**src/rtl/matmul_engine_if.sv**
```systemverilog
// ============================================================================
// Module      : matmul_engine_if
// Description : Handshake bundle for matmul_engine: dimension request port,
//               operand stream port, result stream port and status flags.
// Revision    : 1.0 - initial release
// ============================================================================
`default_nettype none

interface matmul_engine_if #(
  parameter int DW   = 8,
  parameter int MAXD = 8,
  parameter int OW   = 16
);
  localparam int DIMW = $clog2(MAXD + 1);
  localparam int IW   = $clog2(MAXD);

  logic            cfg_valid;
  logic            cfg_ready;
  logic [DIMW-1:0] cfg_m;
  logic [DIMW-1:0] cfg_k;
  logic [DIMW-1:0] cfg_k2;
  logic [DIMW-1:0] cfg_n;

  logic            in_valid;
  logic            in_ready;
  logic [DW-1:0]   in_data;

  logic            out_valid;
  logic            out_ready;
  logic [OW-1:0]   out_data;
  logic [IW-1:0]   out_row;
  logic [IW-1:0]   out_col;
  logic            out_last;

  logic            busy;
  logic            err;

  // Host / load path side
  modport master (
    output cfg_valid, cfg_m, cfg_k, cfg_k2, cfg_n,
    output in_valid, in_data,
    output out_ready,
    input  cfg_ready, in_ready,
    input  out_valid, out_data, out_row, out_col, out_last,
    input  busy, err
  );

  // Engine side
  modport slave (
    input  cfg_valid, cfg_m, cfg_k, cfg_k2, cfg_n,
    input  in_valid, in_data,
    input  out_ready,
    output cfg_ready, in_ready,
    output out_valid, out_data, out_row, out_col, out_last,
    output busy, err
  );
endinterface

`default_nettype wire

```
**src/rtl/matmul_engine.sv**
```systemverilog
// ============================================================================
// Module      : matmul_engine
// Description : Run-time sized unsigned matrix multiplier C = A x B.
//               Operands stream in over a valid/ready port (A then B, both
//               row-major), one MAC per cycle computes C, and C streams out
//               row-major over a second valid/ready port.
//               Optional macro MATMUL_SAT_EN: clamp results to 2^OW-1
//               instead of truncating to the low OW bits.
// Revision    : 1.0 - initial release
// ============================================================================
`default_nettype none

module matmul_engine #(
  parameter int DW   = 8,
  parameter int MAXD = 8,
  parameter int OW   = 16
) (
  input  logic           clk,
  input  logic           rst_n,
  matmul_engine_if.slave bus
);
  localparam int DIMW = $clog2(MAXD + 1);
  localparam int IW   = $clog2(MAXD);
  localparam int AW   = 2 * DW + $clog2(MAXD);

  localparam logic [DIMW-1:0] MAXD_D  = DIMW'(MAXD);
  localparam logic [AW-1:0]   OUT_MAX = AW'({OW{1'b1}});

  typedef enum logic [2:0] {
    S_IDLE    = 3'd0,
    S_LOAD_A  = 3'd1,
    S_LOAD_B  = 3'd2,
    S_COMPUTE = 3'd3,
    S_DRAIN   = 3'd4
  } state_t;

  state_t r_state;
  state_t w_next;

  // Latched dimensions (k2 only matters for the validity check)
  logic [DIMW-1:0] r_m;
  logic [DIMW-1:0] r_k;
  logic [DIMW-1:0] r_n;
  logic            r_err;

  // Operand load indices
  logic [IW-1:0]   r_ld_row;
  logic [IW-1:0]   r_ld_col;

  // Compute indices: C element (i,j), inner product step p
  logic [IW-1:0]   r_i;
  logic [IW-1:0]   r_j;
  logic [IW-1:0]   r_p;
  logic            r_store;
  logic [AW-1:0]   r_acc;

  // Drain indices, also the visible out_row/out_col
  logic [IW-1:0]   r_out_row;
  logic [IW-1:0]   r_out_col;

  // Matrix storage, never reset
  logic [DW-1:0]   r_a [MAXD][MAXD];
  logic [DW-1:0]   r_b [MAXD][MAXD];
  logic [OW-1:0]   r_c [MAXD][MAXD];

  logic            w_cfg_fire;
  logic            w_cfg_bad;
  logic            w_in_fire;
  logic            w_out_fire;
  logic [IW-1:0]   w_m_last;
  logic [IW-1:0]   w_k_last;
  logic [IW-1:0]   w_n_last;
  logic            w_ld_col_last;
  logic            w_ld_row_last;
  logic            w_p_last;
  logic            w_j_last;
  logic            w_i_last;
  logic            w_out_last;
  logic [AW-1:0]   w_prod;
  logic [AW-1:0]   w_acc_next;
  logic [OW-1:0]   w_narrow;

  logic            w_cfg_ready;
  logic            w_in_ready;
  logic            w_out_valid;
  logic            w_busy;

  // Handshakes are decoded straight from state so they never loop back
  // through the FSM output logic.
  assign w_cfg_fire = bus.cfg_valid & (r_state == S_IDLE);
  assign w_in_fire  = bus.in_valid & ((r_state == S_LOAD_A) | (r_state == S_LOAD_B));
  assign w_out_fire = bus.out_ready & (r_state == S_DRAIN);

  assign w_cfg_bad = (bus.cfg_k != bus.cfg_k2) |
                     (bus.cfg_m == '0) | (bus.cfg_k == '0) |
                     (bus.cfg_k2 == '0) | (bus.cfg_n == '0) |
                     (bus.cfg_m > MAXD_D) | (bus.cfg_k > MAXD_D) |
                     (bus.cfg_k2 > MAXD_D) | (bus.cfg_n > MAXD_D);

  // Dimensions are validated to 1..MAXD, so dim-1 always fits in IW bits
  assign w_m_last = IW'(r_m - 1'b1);
  assign w_k_last = IW'(r_k - 1'b1);
  assign w_n_last = IW'(r_n - 1'b1);

  // A is m x k, B is k x n
  assign w_ld_col_last = (r_ld_col == ((r_state == S_LOAD_A) ? w_k_last : w_n_last));
  assign w_ld_row_last = (r_ld_row == ((r_state == S_LOAD_A) ? w_m_last : w_k_last));

  assign w_p_last   = (r_p == w_k_last);
  assign w_j_last   = (r_j == w_n_last);
  assign w_i_last   = (r_i == w_m_last);
  assign w_out_last = (r_state == S_DRAIN) & (r_out_row == w_m_last) & (r_out_col == w_n_last);

  // Accumulator restarts from zero on the first step of each element
  assign w_prod     = AW'(r_a[r_i][r_p]) * AW'(r_b[r_p][r_j]);
  assign w_acc_next = ((r_p == '0) ? '0 : r_acc) + w_prod;

`ifdef MATMUL_SAT_EN
  assign w_narrow = (r_acc > OUT_MAX) ? {OW{1'b1}} : r_acc[OW-1:0];
`else
  assign w_narrow = r_acc[OW-1:0];
`endif

  // State register
  always_ff @(posedge clk) begin
    if (!rst_n) r_state <= S_IDLE;
    else        r_state <= w_next;
  end

  // Next-state and handshake-ready decode
  always_comb begin
    w_next      = r_state;
    w_cfg_ready = 1'b0;
    w_in_ready  = 1'b0;
    w_out_valid = 1'b0;
    w_busy      = 1'b1;
    case (r_state)
      S_IDLE: begin
        w_cfg_ready = 1'b1;
        w_busy      = 1'b0;
        if (w_cfg_fire && !w_cfg_bad) w_next = S_LOAD_A;
      end
      S_LOAD_A: begin
        w_in_ready = 1'b1;
        if (w_in_fire && w_ld_col_last && w_ld_row_last) w_next = S_LOAD_B;
      end
      S_LOAD_B: begin
        w_in_ready = 1'b1;
        if (w_in_fire && w_ld_col_last && w_ld_row_last) w_next = S_COMPUTE;
      end
      S_COMPUTE: begin
        if (r_store && w_j_last && w_i_last) w_next = S_DRAIN;
      end
      S_DRAIN: begin
        w_out_valid = 1'b1;
        if (w_out_fire && w_out_last) w_next = S_IDLE;
      end
      default: begin
        w_next = S_IDLE;
      end
    endcase
  end

  // Control registers: dimensions, error flag, load/compute/drain indices
  always_ff @(posedge clk) begin
    if (!rst_n) begin
      r_m       <= '0;
      r_k       <= '0;
      r_n       <= '0;
      r_err     <= 1'b0;
      r_ld_row  <= '0;
      r_ld_col  <= '0;
      r_i       <= '0;
      r_j       <= '0;
      r_p       <= '0;
      r_store   <= 1'b0;
      r_acc     <= '0;
      r_out_row <= '0;
      r_out_col <= '0;
    end else begin
      if (w_cfg_fire) begin
        r_m   <= bus.cfg_m;
        r_k   <= bus.cfg_k;
        r_n   <= bus.cfg_n;
        r_err <= w_cfg_bad;
      end

      if (w_in_fire) begin
        if (w_ld_col_last) begin
          r_ld_col <= '0;
          r_ld_row <= w_ld_row_last ? '0 : r_ld_row + 1'b1;
        end else begin
          r_ld_col <= r_ld_col + 1'b1;
        end
      end

      if (r_state == S_COMPUTE) begin
        if (!r_store) begin
          r_acc <= w_acc_next;
          if (w_p_last) begin
            r_p     <= '0;
            r_store <= 1'b1;
          end else begin
            r_p <= r_p + 1'b1;
          end
        end else begin
          r_store <= 1'b0;
          if (w_j_last) begin
            r_j <= '0;
            r_i <= w_i_last ? '0 : r_i + 1'b1;
          end else begin
            r_j <= r_j + 1'b1;
          end
        end
      end

      if (w_out_fire) begin
        if (w_out_last) begin
          r_out_row <= '0;
          r_out_col <= '0;
        end else if (r_out_col == w_n_last) begin
          r_out_col <= '0;
          r_out_row <= r_out_row + 1'b1;
        end else begin
          r_out_col <= r_out_col + 1'b1;
        end
      end
    end
  end

  // Matrix storage writes: operand loads and result stores
  always_ff @(posedge clk) begin
    if (w_in_fire && (r_state == S_LOAD_A)) r_a[r_ld_row][r_ld_col] <= bus.in_data;
    if (w_in_fire && (r_state == S_LOAD_B)) r_b[r_ld_row][r_ld_col] <= bus.in_data;
    if ((r_state == S_COMPUTE) && r_store)  r_c[r_i][r_j] <= w_narrow;
  end

  assign bus.cfg_ready = w_cfg_ready;
  assign bus.in_ready  = w_in_ready;
  assign bus.out_valid = w_out_valid;
  assign bus.out_data  = w_out_valid ? r_c[r_out_row][r_out_col] : '0;
  assign bus.out_row   = r_out_row;
  assign bus.out_col   = r_out_col;
  assign bus.out_last  = w_out_last;
  assign bus.busy      = w_busy;
  assign bus.err       = r_err;

endmodule

`default_nettype wire
```
**src/flat_wrapper.sv**
```systemverilog
// flat-port wrapper written by rule: the top's interface ports become plain ports
module matmul_engine_flat 
#(
  parameter int DW   = 8,
  parameter int MAXD = 8,
  parameter int OW   = 16
)
  (clk, rst_n, bus_cfg_valid, bus_cfg_m, bus_cfg_k, bus_cfg_k2, bus_cfg_n, bus_in_valid, bus_in_data, bus_out_ready, bus_cfg_ready, bus_in_ready, bus_out_valid, bus_out_data, bus_out_row, bus_out_col, bus_out_last, bus_busy, bus_err);
  matmul_engine_if #(.DW(DW), .MAXD(MAXD), .OW(OW)) bus_i ();
  input  logic clk;
  input  logic rst_n;
  input wire logic [$bits(bus_i.cfg_valid)-1:0] bus_cfg_valid;
  input wire logic [$bits(bus_i.cfg_m)-1:0] bus_cfg_m;
  input wire logic [$bits(bus_i.cfg_k)-1:0] bus_cfg_k;
  input wire logic [$bits(bus_i.cfg_k2)-1:0] bus_cfg_k2;
  input wire logic [$bits(bus_i.cfg_n)-1:0] bus_cfg_n;
  input wire logic [$bits(bus_i.in_valid)-1:0] bus_in_valid;
  input wire logic [$bits(bus_i.in_data)-1:0] bus_in_data;
  input wire logic [$bits(bus_i.out_ready)-1:0] bus_out_ready;
  output wire logic [$bits(bus_i.cfg_ready)-1:0] bus_cfg_ready;
  output wire logic [$bits(bus_i.in_ready)-1:0] bus_in_ready;
  output wire logic [$bits(bus_i.out_valid)-1:0] bus_out_valid;
  output wire logic [$bits(bus_i.out_data)-1:0] bus_out_data;
  output wire logic [$bits(bus_i.out_row)-1:0] bus_out_row;
  output wire logic [$bits(bus_i.out_col)-1:0] bus_out_col;
  output wire logic [$bits(bus_i.out_last)-1:0] bus_out_last;
  output wire logic [$bits(bus_i.busy)-1:0] bus_busy;
  output wire logic [$bits(bus_i.err)-1:0] bus_err;
  assign bus_i.cfg_valid = bus_cfg_valid;
  assign bus_i.cfg_m = bus_cfg_m;
  assign bus_i.cfg_k = bus_cfg_k;
  assign bus_i.cfg_k2 = bus_cfg_k2;
  assign bus_i.cfg_n = bus_cfg_n;
  assign bus_i.in_valid = bus_in_valid;
  assign bus_i.in_data = bus_in_data;
  assign bus_i.out_ready = bus_out_ready;
  assign bus_cfg_ready = bus_i.cfg_ready;
  assign bus_in_ready = bus_i.in_ready;
  assign bus_out_valid = bus_i.out_valid;
  assign bus_out_data = bus_i.out_data;
  assign bus_out_row = bus_i.out_row;
  assign bus_out_col = bus_i.out_col;
  assign bus_out_last = bus_i.out_last;
  assign bus_busy = bus_i.busy;
  assign bus_err = bus_i.err;
  matmul_engine #(.DW(DW), .MAXD(MAXD), .OW(OW)) u_core (.clk(clk), .rst_n(rst_n), .bus(bus_i));
endmodule
```
**config.mk**
```make
export PLATFORM = asap7
export DESIGN_NAME = matmul_engine_flat
export DESIGN_NICKNAME = d
export VERILOG_FILES = /design/src/rtl/matmul_engine_if.sv /design/src/rtl/matmul_engine.sv /design/src/flat_wrapper.sv
export SDC_FILE = /design/constraint.sdc
export NUM_CORES = 2
export LEC_CHECK = 0
export BUFFER_PORTS_ARGS = -buffer_cell BUFx4_ASAP7_75t_R
export CAP_MARGIN = 20
export CELL_PAD_IN_SITES_DETAIL_PLACEMENT = 0
export CELL_PAD_IN_SITES_GLOBAL_PLACEMENT = 2
export CORE_MARGIN = 1
export CORE_UTILIZATION = 43
export CORNER = TC
export CTS_BUF_LIST = BUFx8_ASAP7_75t_R BUFx16f_ASAP7_75t_R
export DETAILED_ROUTE_END_ITERATION = 10
export PLACE_DENSITY = 0.81
export SLEW_MARGIN = 25
export SYNTH_ARGS = -nofsm -noshare
export SYNTH_HDL_FRONTEND = slang
export SYNTH_SLANG_ARGS = --single-unit
```
**constraint.sdc**
```tcl
# times in ps, capacitances in fF
create_clock -name clk -period 1440 [get_ports clk]
set_input_delay 216 -clock clk [delete_from_list [all_inputs] [get_ports clk]]
set_output_delay 216 -clock clk [all_outputs]
set_load 2 [all_outputs]
```
**asap7_excerpts/config.mk**
```make
# Excerpt of asap7/config.mk
# A value set with ?= is a default, which the design's own settings replace.
export DONT_USE_CELLS          = *x1p*_ASAP7* *xp*_ASAP7*
export DONT_USE_CELLS          += SDF* ICG*
export IO_PLACER_H             ?= M4
export IO_PLACER_V             ?= M5
export MIN_ROUTING_LAYER       ?= M2
export MIN_CLK_ROUTING_LAYER   ?= M4
export MAX_ROUTING_LAYER       ?= M7
```
**asap7_excerpts/tech.lef**
```lef
# Excerpt of asap7/lef/asap7_tech_1x_201209.lef
LAYER M2
  TYPE ROUTING ;
  DIRECTION HORIZONTAL ;
  WIDTH 0.018 ;
  PITCH 0.045 0.036 ;
END M2
LAYER M3
  TYPE ROUTING ;
  DIRECTION VERTICAL ;
  PITCH 0.036 ;
  WIDTH 0.018 ;
END M3
LAYER M4
  TYPE ROUTING ;
  DIRECTION HORIZONTAL ;
  PITCH 0.048 ;
  WIDTH 0.024 ;
END M4
LAYER M5
  TYPE ROUTING ;
  DIRECTION VERTICAL ;
  PITCH 0.048 ;
  WIDTH 0.024 ;
END M5
LAYER M6
  TYPE ROUTING ;
  DIRECTION HORIZONTAL ;
  PITCH 0.064 ;
  WIDTH 0.032 ;
END M6
LAYER M7
  TYPE ROUTING ;
  DIRECTION VERTICAL ;
  PITCH 0.064 ;
  WIDTH 0.032 ;
  TYPE ROUTING ;
  DIRECTION VERTICAL ;
END M7
# Excerpt of asap7/lef/asap7sc7p5t_28_R_1x_220121a.lef
SITE asap7sc7p5t
  CLASS CORE ;
  SIZE 0.054 BY 0.270 ;
END asap7sc7p5t
```
**asap7_excerpts/setRC.tcl**
```tcl
# Excerpt of asap7/setRC.tcl
# Resistance in kohm and capacitance in fF, per um of wire. Final timing uses extracted values instead.
set_layer_rc -layer M2 -resistance 4.62311E-02 -capacitance 1.84542E-01
set_layer_rc -layer M3 -resistance 3.63251E-02 -capacitance 1.53955E-01
set_layer_rc -layer M4 -resistance 2.03083E-02 -capacitance 1.89434E-01
set_layer_rc -layer M5 -resistance 1.93005E-02 -capacitance 1.71593E-01
set_layer_rc -layer M6 -resistance 1.18619E-02 -capacitance 1.76146E-01
set_layer_rc -layer M7 -resistance 1.25311E-02 -capacitance 1.47030E-01
set_wire_rc -signal -resistance 3.23151E-02 -capacitance 1.73323E-01
set_wire_rc -clock -resistance 5.13971E-02 -capacitance 1.44549E-01
```
**asap7_excerpts/cells.lib**
```liberty
/* Parts of the Liberty data used for synthesis and timing (excerpt, values as in the source). It
   holds, for a selection of cell families, the type with the most instances after synthesis. Some
   cells of the worst setup path after synthesis are included. Delay tables are given for some arcs
   of that path. Of an arc's conditions, only those that set its delay on the path are kept. Units
   and nominal conditions, the same in each file, are given once. Other cells, attributes and tables
   are omitted. */
/* asap7/lib/NLDM/asap7sc7p5t_AO_RVT_TT_nldm_211120.lib.gz */
library (asap7sc7p5t_AO_RVT_TT_nldm_211120) {
  delay_model : table_lookup;
  capacitive_load_unit (1,ff);
  leakage_power_unit : "1pW";
  time_unit : "1ps";
  voltage_unit : "1V";
  input_threshold_pct_fall : 50;
  input_threshold_pct_rise : 50;
  nom_temperature : 25;
  nom_voltage : 0.7;
  output_threshold_pct_fall : 50;
  output_threshold_pct_rise : 50;
  slew_lower_threshold_pct_fall : 10;
  slew_lower_threshold_pct_rise : 10;
  slew_upper_threshold_pct_fall : 90;
  slew_upper_threshold_pct_rise : 90;
  operating_conditions (PVT_0P7V_25C) {
    process : 1;
    temperature : 25;
    voltage : 0.7;
  }
  cell (AO21x1_ASAP7_75t_R) {
    area : 0.08748;
    leakage_power () {
      value : 121.333;
    }
    pin (Y) {
      direction : output;
      function : "(A1 * A2) + (B)";
    }
    pin (A1) {
      direction : input;
      capacitance : 0.556025;
    }
    pin (A2) {
      direction : input;
      capacitance : 0.57002;
    }
    pin (B) {
      direction : input;
      capacitance : 0.570737;
    }
  }
}
/* asap7/lib/NLDM/asap7sc7p5t_OA_RVT_TT_nldm_211120.lib.gz */
library (asap7sc7p5t_OA_RVT_TT_nldm_211120) {
  lu_table_template (delay_template_7x7_x1) {
    variable_1 : input_net_transition;
    variable_2 : total_output_net_capacitance;
  }
  cell (OA211x2_ASAP7_75t_R) {
    area : 0.11664;
    pin (Y) {
      direction : output;
      function : "(A1 * B * C) + (A2 * B * C)";
      timing () {
        related_pin : "A2";
        timing_sense : positive_unate;
        timing_type : combinational;
        cell_fall (delay_template_7x7_x1) {
          index_1 ("5, 10, 20, 40, 80, 160, 320");
          index_2 ("1.44, 2.88, 5.76, 11.52, 23.04, 46.08, 92.16");
          values ( \
            "31.5578, 35.5282, 41.8861, 52.5695, 72.0952, 109.872, 184.95", \
            "32.887, 36.8456, 43.1907, 53.945, 73.4635, 111.245, 186.321", \
            "35.7935, 39.7477, 46.1009, 56.8596, 76.3913, 114.163, 189.254", \
            "42.454, 46.3592, 52.7151, 63.1819, 82.8913, 120.75, 195.743", \
            "53.2941, 57.3994, 63.9327, 74.7721, 94.315, 132.015, 206.982", \
            "68.507, 72.948, 79.8174, 90.9587, 110.754, 148.618, 223.711", \
            "90.3945, 95.163, 102.684, 114.278, 134.36, 172.45, 247.637" \
          );
        }
      }
    }
    pin (A1) {
      direction : input;
      capacitance : 0.488092;
    }
    pin (A2) {
      direction : input;
      capacitance : 0.516908;
    }
    pin (B) {
      direction : input;
      capacitance : 0.393812;
    }
    pin (C) {
      direction : input;
      capacitance : 0.404454;
    }
  }
}
/* asap7/lib/NLDM/asap7sc7p5t_SEQ_RVT_TT_nldm_220123.lib */
library (asap7sc7p5t_SEQ_RVT_TT_nldm_220123) {
  cell (DFFHQNx1_ASAP7_75t_R) {
    area : 0.2916;
    leakage_power () {
      value : 229.737;
    }
    pin (QN) {
      direction : output;
      function : "IQN";
    }
    pin (CLK) {
      direction : input;
      capacitance : 0.474736;
    }
    pin (D) {
      direction : input;
      capacitance : 0.558822;
    }
    ff (IQN,IQNN) {
      clocked_on : "CLK";
      next_state : "!D";
    }
  }
}
/* asap7/lib/NLDM/asap7sc7p5t_SIMPLE_RVT_TT_nldm_211120.lib.gz */
library (asap7sc7p5t_SIMPLE_RVT_TT_nldm_211120) {
  lu_table_template (delay_template_7x7_x1) {
    variable_1 : input_net_transition;
    variable_2 : total_output_net_capacitance;
  }
  cell (NAND2x1_ASAP7_75t_R) {
    area : 0.08748;
    leakage_power () {
      value : 91.2355;
    }
    pin (Y) {
      direction : output;
      function : "(!A) + (!B)";
    }
    pin (A) {
      direction : input;
      capacitance : 0.990183;
    }
    pin (B) {
      direction : input;
      capacitance : 0.990331;
    }
  }
  cell (XNOR2x1_ASAP7_75t_R) {
    area : 0.17496;
    pin (Y) {
      direction : output;
      function : "(A * B) + (!A * !B)";
      timing () {
        related_pin : "A";
        timing_sense : positive_unate;
        timing_type : combinational;
        when : "B";
        cell_rise (delay_template_7x7_x1) {
          index_1 ("5, 10, 20, 40, 80, 160, 320");
          index_2 ("0.72, 1.44, 2.88, 5.76, 11.52, 23.04, 46.08");
          values ( \
            "19.0603, 21.209, 24.6376, 30.8476, 42.3393, 65.1554, 110.618", \
            "20.4798, 22.534, 26.0414, 32.3252, 43.9399, 66.631, 112.083", \
            "23.5753, 25.6192, 29.1677, 35.3686, 47.0106, 69.8118, 115.266", \
            "28.7281, 30.9303, 34.5007, 40.7418, 52.4325, 75.2284, 120.682", \
            "35.9448, 38.1069, 41.7571, 48.1008, 59.8694, 82.8203, 128.34", \
            "45.5721, 47.9227, 51.7374, 58.2153, 69.983, 92.8943, 138.628", \
            "58.1192, 60.9703, 65.2918, 71.896, 83.8689, 106.703, 152.19" \
          );
        }
      }
    }
    pin (A) {
      direction : input;
      capacitance : 1.51956;
    }
    pin (B) {
      direction : input;
      capacitance : 1.51635;
    }
  }
}
```
* Word level (Yosys, flattened, before mapping)
Memories as Yosys holds them, arrays and structs flattened. A register that Yosys moved wholly into a read port is not among the register bits.
Cells that the tools add are included.
** Storage, ports and cells
- Register bits after elaboration :: 54
- RAM bits :: 2048
- Bits of input ports :: 29
- Output and inout port bits :: 28
- Word-level logic and storage cells :: 151
- Memories :: 3
** Cells by class
- $lt $le $gt $ge :: 10
- Add/sub/neg operators :: 11
- Reductions and logical operators :: 26
- Mux-type cells :: 50
- Multipliers :: 1
- Eq/ne operators :: 17
- Bitwise gates (word level) :: 19
** Memories
- u_core.r_c :: depth 8, width 128, rd ports 1, clocked after memory_dff 1, write ports 1, RTL line matmul_engine.sv:64 : logic [OW-1:0] r_c [MAXD][MAXD];
- u_core.r_a :: depth 8, width 64, rd ports 1, clocked after memory_dff 1, write ports 1, RTL line matmul_engine.sv:62 : logic [DW-1:0] r_a [MAXD][MAXD];
- u_core.r_b :: depth 8, width 64, rd ports 1, clocked after memory_dff 1, write ports 1, RTL line matmul_engine.sv:63 : logic [DW-1:0] r_b [MAXD][MAXD];
** Operators with widths (number)
- 128-bit 2-to-1 mux :: 1
- 64-bit 2-to-1 mux :: 2
- 3-bit 2-to-1 mux :: 22
- 16-bit 2-to-1 mux :: 4
- 16-bit binary-select mux with 3-bit select :: 1
- 8-bit binary-select mux with 3-bit select :: 2
- 16-bit demux with 3-bit select :: 1
- 8-bit 2-to-1 mux :: 5
- 8-bit demux with 3-bit select :: 1
- 3-bit by 1-bit adder with 3-bit output, second input constant :: 7
- 3-bit == test :: 7
- 19-bit by 16-bit adder with 19-bit output :: 1
- 19-bit 2-to-1 mux :: 1
- 4-bit greater-or-equal comparator, second input constant :: 4
- 4-bit > comparator, second input constant :: 4
- 4-bit zero test :: 4
- 8-bit by 8-bit multiplier with 16-bit output :: 1
- 3-bit NOT with 4-bit output :: 4
- 3-bit case mux with 5 select lines :: 1
- 1-bit logical AND :: 11
- 1-bit 2-to-1 mux :: 9
- 1-bit OR :: 9
- 3-bit by 1-bit subtractor with 3-bit output, second input constant :: 3
- 4-bit by 1-bit < comparator with 1-bit output, second input constant :: 2
- 15 further kinds :: 27

* Depth between registers and ports, before layout
- Depth after elaboration :: 13
- Depth in mapped cells :: 32
- Depth with buffers taken out :: 27

* Least setup slack after synthesis
No wires, ideal clock.
- Kind :: register to register
- Start point :: register (tool-made name)
- End point :: register u_core.r_acc[15]
- Path slack :: 333.6 ps
- Stages on the path, launching flop included :: 30
- Required time :: 1419.8 ps
- Buffers on the path :: 8
- Data arrival time :: 1086.3 ps
- Path through :: DFFHQNx1 -> BUFx6f -> BUFx3 -> BUFx2 -> BUFx2 -> BUFx2 -> BUFx2 -> BUFx2 -> BUFx2 -> OA211x2 -> OR3x1 -> AO33x2 -> AO21x1 -> AO21x1 -> NAND2x1 -> FAx1 -> FAx1 -> XOR2x1 -> FAx1 -> MAJx2 -> MAJx2 -> MAJx2 -> MAJx2 -> MAJx2 -> MAJx2 -> MAJx2 -> MAJx2 -> OAI22x1 -> XNOR2x1 -> OA211x2
** RTL lines
- to (signal assigned) :: RTL line matmul_engine.sv:199 : r_acc <= w_acc_next;
- to (decl) :: RTL line matmul_engine.sv:55 : logic [AW-1:0] r_acc;

* Cells and area after synthesis, for the excerpt's cell types
** Instances and area
- DFFHQNx1 :: number 2108, total area 614.693 um^2
- AO21x1 :: number 1481, total area 129.558 um^2
- NAND2x1 :: number 1042, total area 91.154 um^2
- OA211x2 :: number 777, total area 90.629 um^2
- XNOR2x1 :: number 5, total area 0.875 um^2
- other types (41) :: number 6383, total area 565.777 um^2
- total :: number 11796, total area 1492.686 um^2

* Worst setup path after synthesis, arc by arc
No wires, ideal clock.
** Launch
- Kind :: register to register
- Launch clock arrival :: 0.0 ps
** Arc by arc
- DFFHQNx1 :: pins CLK -> QN, edge in and out rise -> fall, input transition 0.0 ps, output load 4.13 fF, arc delay 62.6 ps, output arrival 62.6 ps
- BUFx6f :: pins A -> Y, edge in and out fall -> fall, input transition 42.9 ps, output load 6.51 fF, arc delay 30.7 ps, output arrival 93.3 ps
- BUFx3 :: pins A -> Y, edge in and out fall -> fall, input transition 13.3 ps, output load 6.16 fF, arc delay 26.0 ps, output arrival 119.3 ps
- BUFx2 :: pins A -> Y, edge in and out fall -> fall, input transition 18.4 ps, output load 5.24 fF, arc delay 30.5 ps, output arrival 149.8 ps
- BUFx2 :: pins A -> Y, edge in and out fall -> fall, input transition 22.1 ps, output load 5.25 fF, arc delay 31.8 ps, output arrival 181.6 ps
- BUFx2 :: pins A -> Y, edge in and out fall -> fall, input transition 22.2 ps, output load 5.25 fF, arc delay 31.8 ps, output arrival 213.4 ps
- BUFx2 :: pins A -> Y, edge in and out fall -> fall, input transition 22.1 ps, output load 5.27 fF, arc delay 31.8 ps, output arrival 245.2 ps
- BUFx2 :: pins A -> Y, edge in and out fall -> fall, input transition 22.2 ps, output load 5.69 fF, arc delay 32.6 ps, output arrival 277.9 ps
- BUFx2 :: pins A -> Y, edge in and out fall -> fall, input transition 23.6 ps, output load 5.66 fF, arc delay 33.0 ps, output arrival 310.9 ps
- OA211x2 :: pins A2 -> Y, edge in and out fall -> fall, input transition 23.5 ps, output load 0.55 fF, arc delay 34.5 ps, output arrival 345.4 ps
- OR3x1 :: pins C -> Y, edge in and out fall -> fall, input transition 12.5 ps, output load 0.46 fF, arc delay 28.3 ps, output arrival 373.8 ps
- AO33x2 :: pins B2 -> Y, edge in and out fall -> fall, input transition 10.4 ps, output load 0.57 fF, arc delay 38.2 ps, output arrival 411.9 ps
- (+6 left out)
- FAx1 :: pins B -> SN, edge in and out fall -> fall, input transition 28.6 ps, output load 3.12 fF, arc delay 89.1 ps, output arrival 763.8 ps
- MAJx2 :: pins B -> Y, edge in and out fall -> fall, input transition 68.1 ps, output load 0.96 fF, arc delay 44.9 ps, output arrival 808.7 ps
- MAJx2 :: pins C -> Y, edge in and out fall -> fall, input transition 11.7 ps, output load 1.93 fF, arc delay 30.4 ps, output arrival 839.2 ps
- MAJx2 :: pins C -> Y, edge in and out fall -> fall, input transition 14.9 ps, output load 0.96 fF, arc delay 28.9 ps, output arrival 868.1 ps
- MAJx2 :: pins C -> Y, edge in and out fall -> fall, input transition 11.7 ps, output load 1.88 fF, arc delay 30.3 ps, output arrival 898.4 ps
- MAJx2 :: pins C -> Y, edge in and out fall -> fall, input transition 14.6 ps, output load 0.96 fF, arc delay 28.9 ps, output arrival 927.3 ps
- MAJx2 :: pins C -> Y, edge in and out fall -> fall, input transition 11.8 ps, output load 1.93 fF, arc delay 30.5 ps, output arrival 957.7 ps
- MAJx2 :: pins C -> Y, edge in and out fall -> fall, input transition 14.8 ps, output load 0.96 fF, arc delay 28.9 ps, output arrival 986.7 ps
- MAJx2 :: pins C -> Y, edge in and out fall -> fall, input transition 11.8 ps, output load 2.03 fF, arc delay 30.7 ps, output arrival 1017.3 ps
- OAI22x1 :: pins B2 -> Y, edge in and out fall -> rise, input transition 15.4 ps, output load 1.49 fF, arc delay 18.5 ps, output arrival 1035.8 ps
- XNOR2x1 :: pins A -> Y, edge in and out rise -> rise, input transition 26.0 ps, output load 0.52 fF, arc delay 24.5 ps, output arrival 1060.4 ps
- OA211x2 :: pins A2 -> Y, edge in and out rise -> rise, input transition 15.0 ps, output load 0.56 fF, arc delay 25.9 ps, output arrival 1086.3 ps
** At the end point
- Data arrival time :: 1086.3 ps
- Required time :: 1419.8 ps
- Path slack :: 333.6 ps

==> results.cfg <==
[worst_setup_path]
cp.required_ps = 1539
worst_setup_path_end_kind = flip-flop
reg2reg_setup_slack_ps = 191
startpoint_type = flip-flop
rr_endpoint = u_core.r_acc[15]
crit_fanout = 72
cp.arrival_ps = 1348
timing_worst_setup_path_type = reg2reg
reg2reg_depth = 23
setup.worst_path.end = u_core.r_acc[15]

[clock_tree]
cts_buffers = 123
hold_buffers = 0
cts-root-buf = BUFx16f
cts_tree = done
postCtsSetupBuffers = 0
numClockSinks = 2108
worstSkewPairLatency_ps = 122
cts_buffer_depth = 4
cts-htree-levels = 3
clkTransAtPathRegs_ps = 17
cts-resized-gates = 0

[floorplanning]
io-pin-count = 57
initial_core_util_pct = 43.3
fp.dieH_um = 60.9
die_width_um = 60.9
dieArea_um2 = 3710
fp-row-count = 217
core_um2 = 3450

[power_and_ir_drop]
p_leak_nw = 1620
ir_worst_vdd_v = 0.00474
power.density_nw_per_um2 = 2790

[yosys]
synth_cell_types = 46
syn_nets = 11870
synth_area_um2 = 1490
synth-seq-cells = 2108
syn_inst = 11796
synth_area_per_cell_um2 = 0.127
synth_area_leaders = DFFHQNx1 41%, AO21x1 8.7%, NAND2x1 6.1%, OA211x2 6.1%, NOR2x1 6.0%
yosys.area.top_type = DFFHQNx1
ys_seq_area_share_pct = 41.2
async_flop_share_pct = 0
synth_flop_cell = DFFHQNx1
netlist.area_leader.share_pct = 41.2
ys_warn_count = 1

[routing]
wl_m2_um = 15500
drt_iter0_markers = 2066
totalWireLength_um = 37300
wl_m4_um = 3010
route.detailed.drc = 0
wl_m3_um = 18300
viasPerCell = 8.56
ant_nets = 0
routedWlPerCell_um = 3.16
drt_first_pass_iters = 4
vias = 101195

[sta]
finalCritPeriodShare_pct = 86.7
worstMarginPinSlew_ps = 262
fmax_mhz = 801
slew_violations = 0
max_slew_margin_pct = 18.2
rsz0062_at_grt = no
hold_viol_final = 0
skew_ps = 17.4
fin_crit_ps = 1249
fin_tns_setup_ps = 0
setup_viol = 0

[layout]
area.sequential_um2 = 615
fin_cells = 11818
insertedDiodeCount = 0
layout-drive-gt1-share_pct = 25.1
area_growth_pct = 1.37
nFillCells = 16522
nets = 11138
multiInputGateArea_um2 = 767

[global_route]
grt_pass1_vias = 88350
grt_overflow = 0
grtUsageTotal_pct = 11.6
grt_pass1_wl_um = 54100
grt_max_degree = 168

[placement]
place_hpwl_um = 22600
gp_congestion = 0.573
portBuffers = 56
dp_cells = 11570

[min_path]
hold_class = reg2reg

[job]
cap_violations = 0

[status]
status = completed
worst min-delay path by stage:
stage / slack (ps) / from / cells after the start / to
6_report: 52 / u_core.r_c[0][103] / 1 / u_core.r_c[0][103]
5_1_grt: 53 / u_core.r_c[5][23] / 1 / u_core.r_c[5][23]
2_1_floorplan: 51 / u_core.r_c[0][23] / 1 / u_core.r_c[0][23]
3_3_place_gp: 52 / u_core.r_c[5][23] / 1 / u_core.r_c[5][23]
4_1_cts: 52 / u_core.r_c[5][23] / 1 / u_core.r_c[5][23]
3_5_place_dp: 52 / u_core.r_c[5][23] / 1 / u_core.r_c[5][23]
stage by stage:
| stage | cell area [um^2] | util, % | power (W) | hold slack (ps) | setup WS, ps |
|---|---|---|---|---|---|
| floorplan | 1490 | - | 0.00281 | 50.6 | 334 |
| global placement | 1450 | 42.1 | 0.00292 | 51.9 | 221 |
| detailed placement | 1450 | 42.1 | 0.00292 | 52.3 | 220 |
| CTS | 1510 | 43.7 | 0.00423 | 52.4 | 205 |
| global route | 1510 | 43.9 | 0.00433 | 53.3 | 157 |
| finish | 1510 | 43.9 | 0.00423 | 51.9 | 191 |
where the power goes:
| part | switching (W) | leakage [nW] | total, W | internal (W) |
|---|---|---|---|---|
| Sequential | 0.0000473 | 453 | 0.00183 | 0.00178 |
| Combinational | 0.000522 | 1080 | 0.00104 | 0.000515 |
| Clock | 0.000645 | 79.0 | 0.00136 | 0.000712 |
| Total | 0.00122 | 1620 | 0.00423 | 0.00301 |
area by class of cell:
| cell class | instances | area share (%) |
|---|---|---|
| clock buffers | 160 | 3.14 |
| clock inverters | 66 | 0.312 |
| inverters | 692 | 2.02 |
| multi-input cells | 7919 | 50.7 |
| flip-flops and latches | 2108 | 40.7 |
| well taps | 653 | 1.26 |
| repair buffers | 220 | 1.89 |
cell families (layout without fill, tap and decap cells):
| kind of cell | Yosys count | count (layout) | synth area share [%] |
|---|---|---|---|
| AOI/OAI and AO/OA | 3774 | 3774 | 26.2 |
| xor gates and xnor gates | 86 | 86 | 0.930 |
| adders and majority gates | 64 | 64 | 0.782 |
| buffers and inverters | 1769 | 1138 | 7.41 |
| DFF | 2108 | 2108 | 41.2 |
| and+or+nand+nor | 3995 | 3995 | 23.5 |
state kept, by name, indices dropped and copies added (netlist names), 3 cells and up, named ones only:
name                cells
u_core.bus.out_col      3
u_core.bus.out_row      3
u_core.r_p              3
u_core.r_ld_row         3
u_core.r_acc           16
u_core.r_j              3
u_core.r_i              3
u_core.r_c           1024
u_core.r_k              3
u_core.r_m              3
u_core.r_ld_col         3
u_core.r_state          3
u_core.r_b            512
u_core.r_n              3
u_core.r_a            512
layer usage:
layer	GRT usage [%]	up-vias	share of wire, %
M5	1.09	2	1.3
M7	0	-	0
M3	24.2	5020	49
M4	2.17	321	8.1
M2	28.8	57854	42
M6	0	2	0.0027
M1	-	37996	-
placed cells by master, fill, tap and decap left out, drive strengths merged, types with 7 or more instances in the layout:
| cell | n |
|---|---|
| AND3 | 668 |
| XNOR2 | 62 |
| OR2 | 161 |
| AO32 | 42 |
| OR4 | 16 |
| OR3 | 331 |
| AOI21 | 703 |
| AND4 | 18 |
| NAND2 | 1042 |
| DFFHQN | 2108 |
| FA | 45 |
| MAJ | 19 |
| AO21 | 1482 |
| AND2 | 733 |
| BUF | 380 |
| AOI211 | 13 |
| INV | 756 |
| OAI21 | 161 |
| AOI22 | 9 |
| OA21 | 550 |
| NOR2 | 1020 |
| OA211 | 777 |
| AO221 | 7 |
| XOR2 | 24 |
cell usage after synthesis (6+ instances only):
cell / number
OR3x1: 330
AO221x1: 7
AND4x1: 18
AND2x2: 733
OA21x2: 550
INVx1: 689
AO32x1: 42
AND3x1: 668
AO222x2: 6
AOI211x1: 13
OAI21x1: 161
OR4x1: 16
NAND2x1: 1042
BUFx6f: 12
FAx1: 45
MAJx2: 19
BUFx3: 46
OA211x2: 777
AOI22x1: 9
AO21x1: 1481
BUFx2: 1014
AO33x2: 6
NOR2x1: 1020
OR2x2: 161
AOI21x1: 703
XNOR2x2: 57
DFFHQNx1: 2108
XOR2x2: 23
worst max-delay path, stage by stage, from the launching register on:
cell,delay [ps]
DFFHQNx3,131
INVx4,83
OA211x2,90
OR3x1,30
AO33x2,39
OR4x1,43
OA31x2,51
INVx1,33
AO21x1,29
FAx1,67
FAx1,93
XOR2x1,42
FAx1,95
MAJx2,52
MAJx2,31
MAJx2,30
MAJx2,31
MAJx2,30
MAJx2,31
MAJx2,30
MAJx2,32
OAI22x1,20
XNOR2x1,25
OA211x2,26
Note: power is estimated with default switching activity, not from simulation.
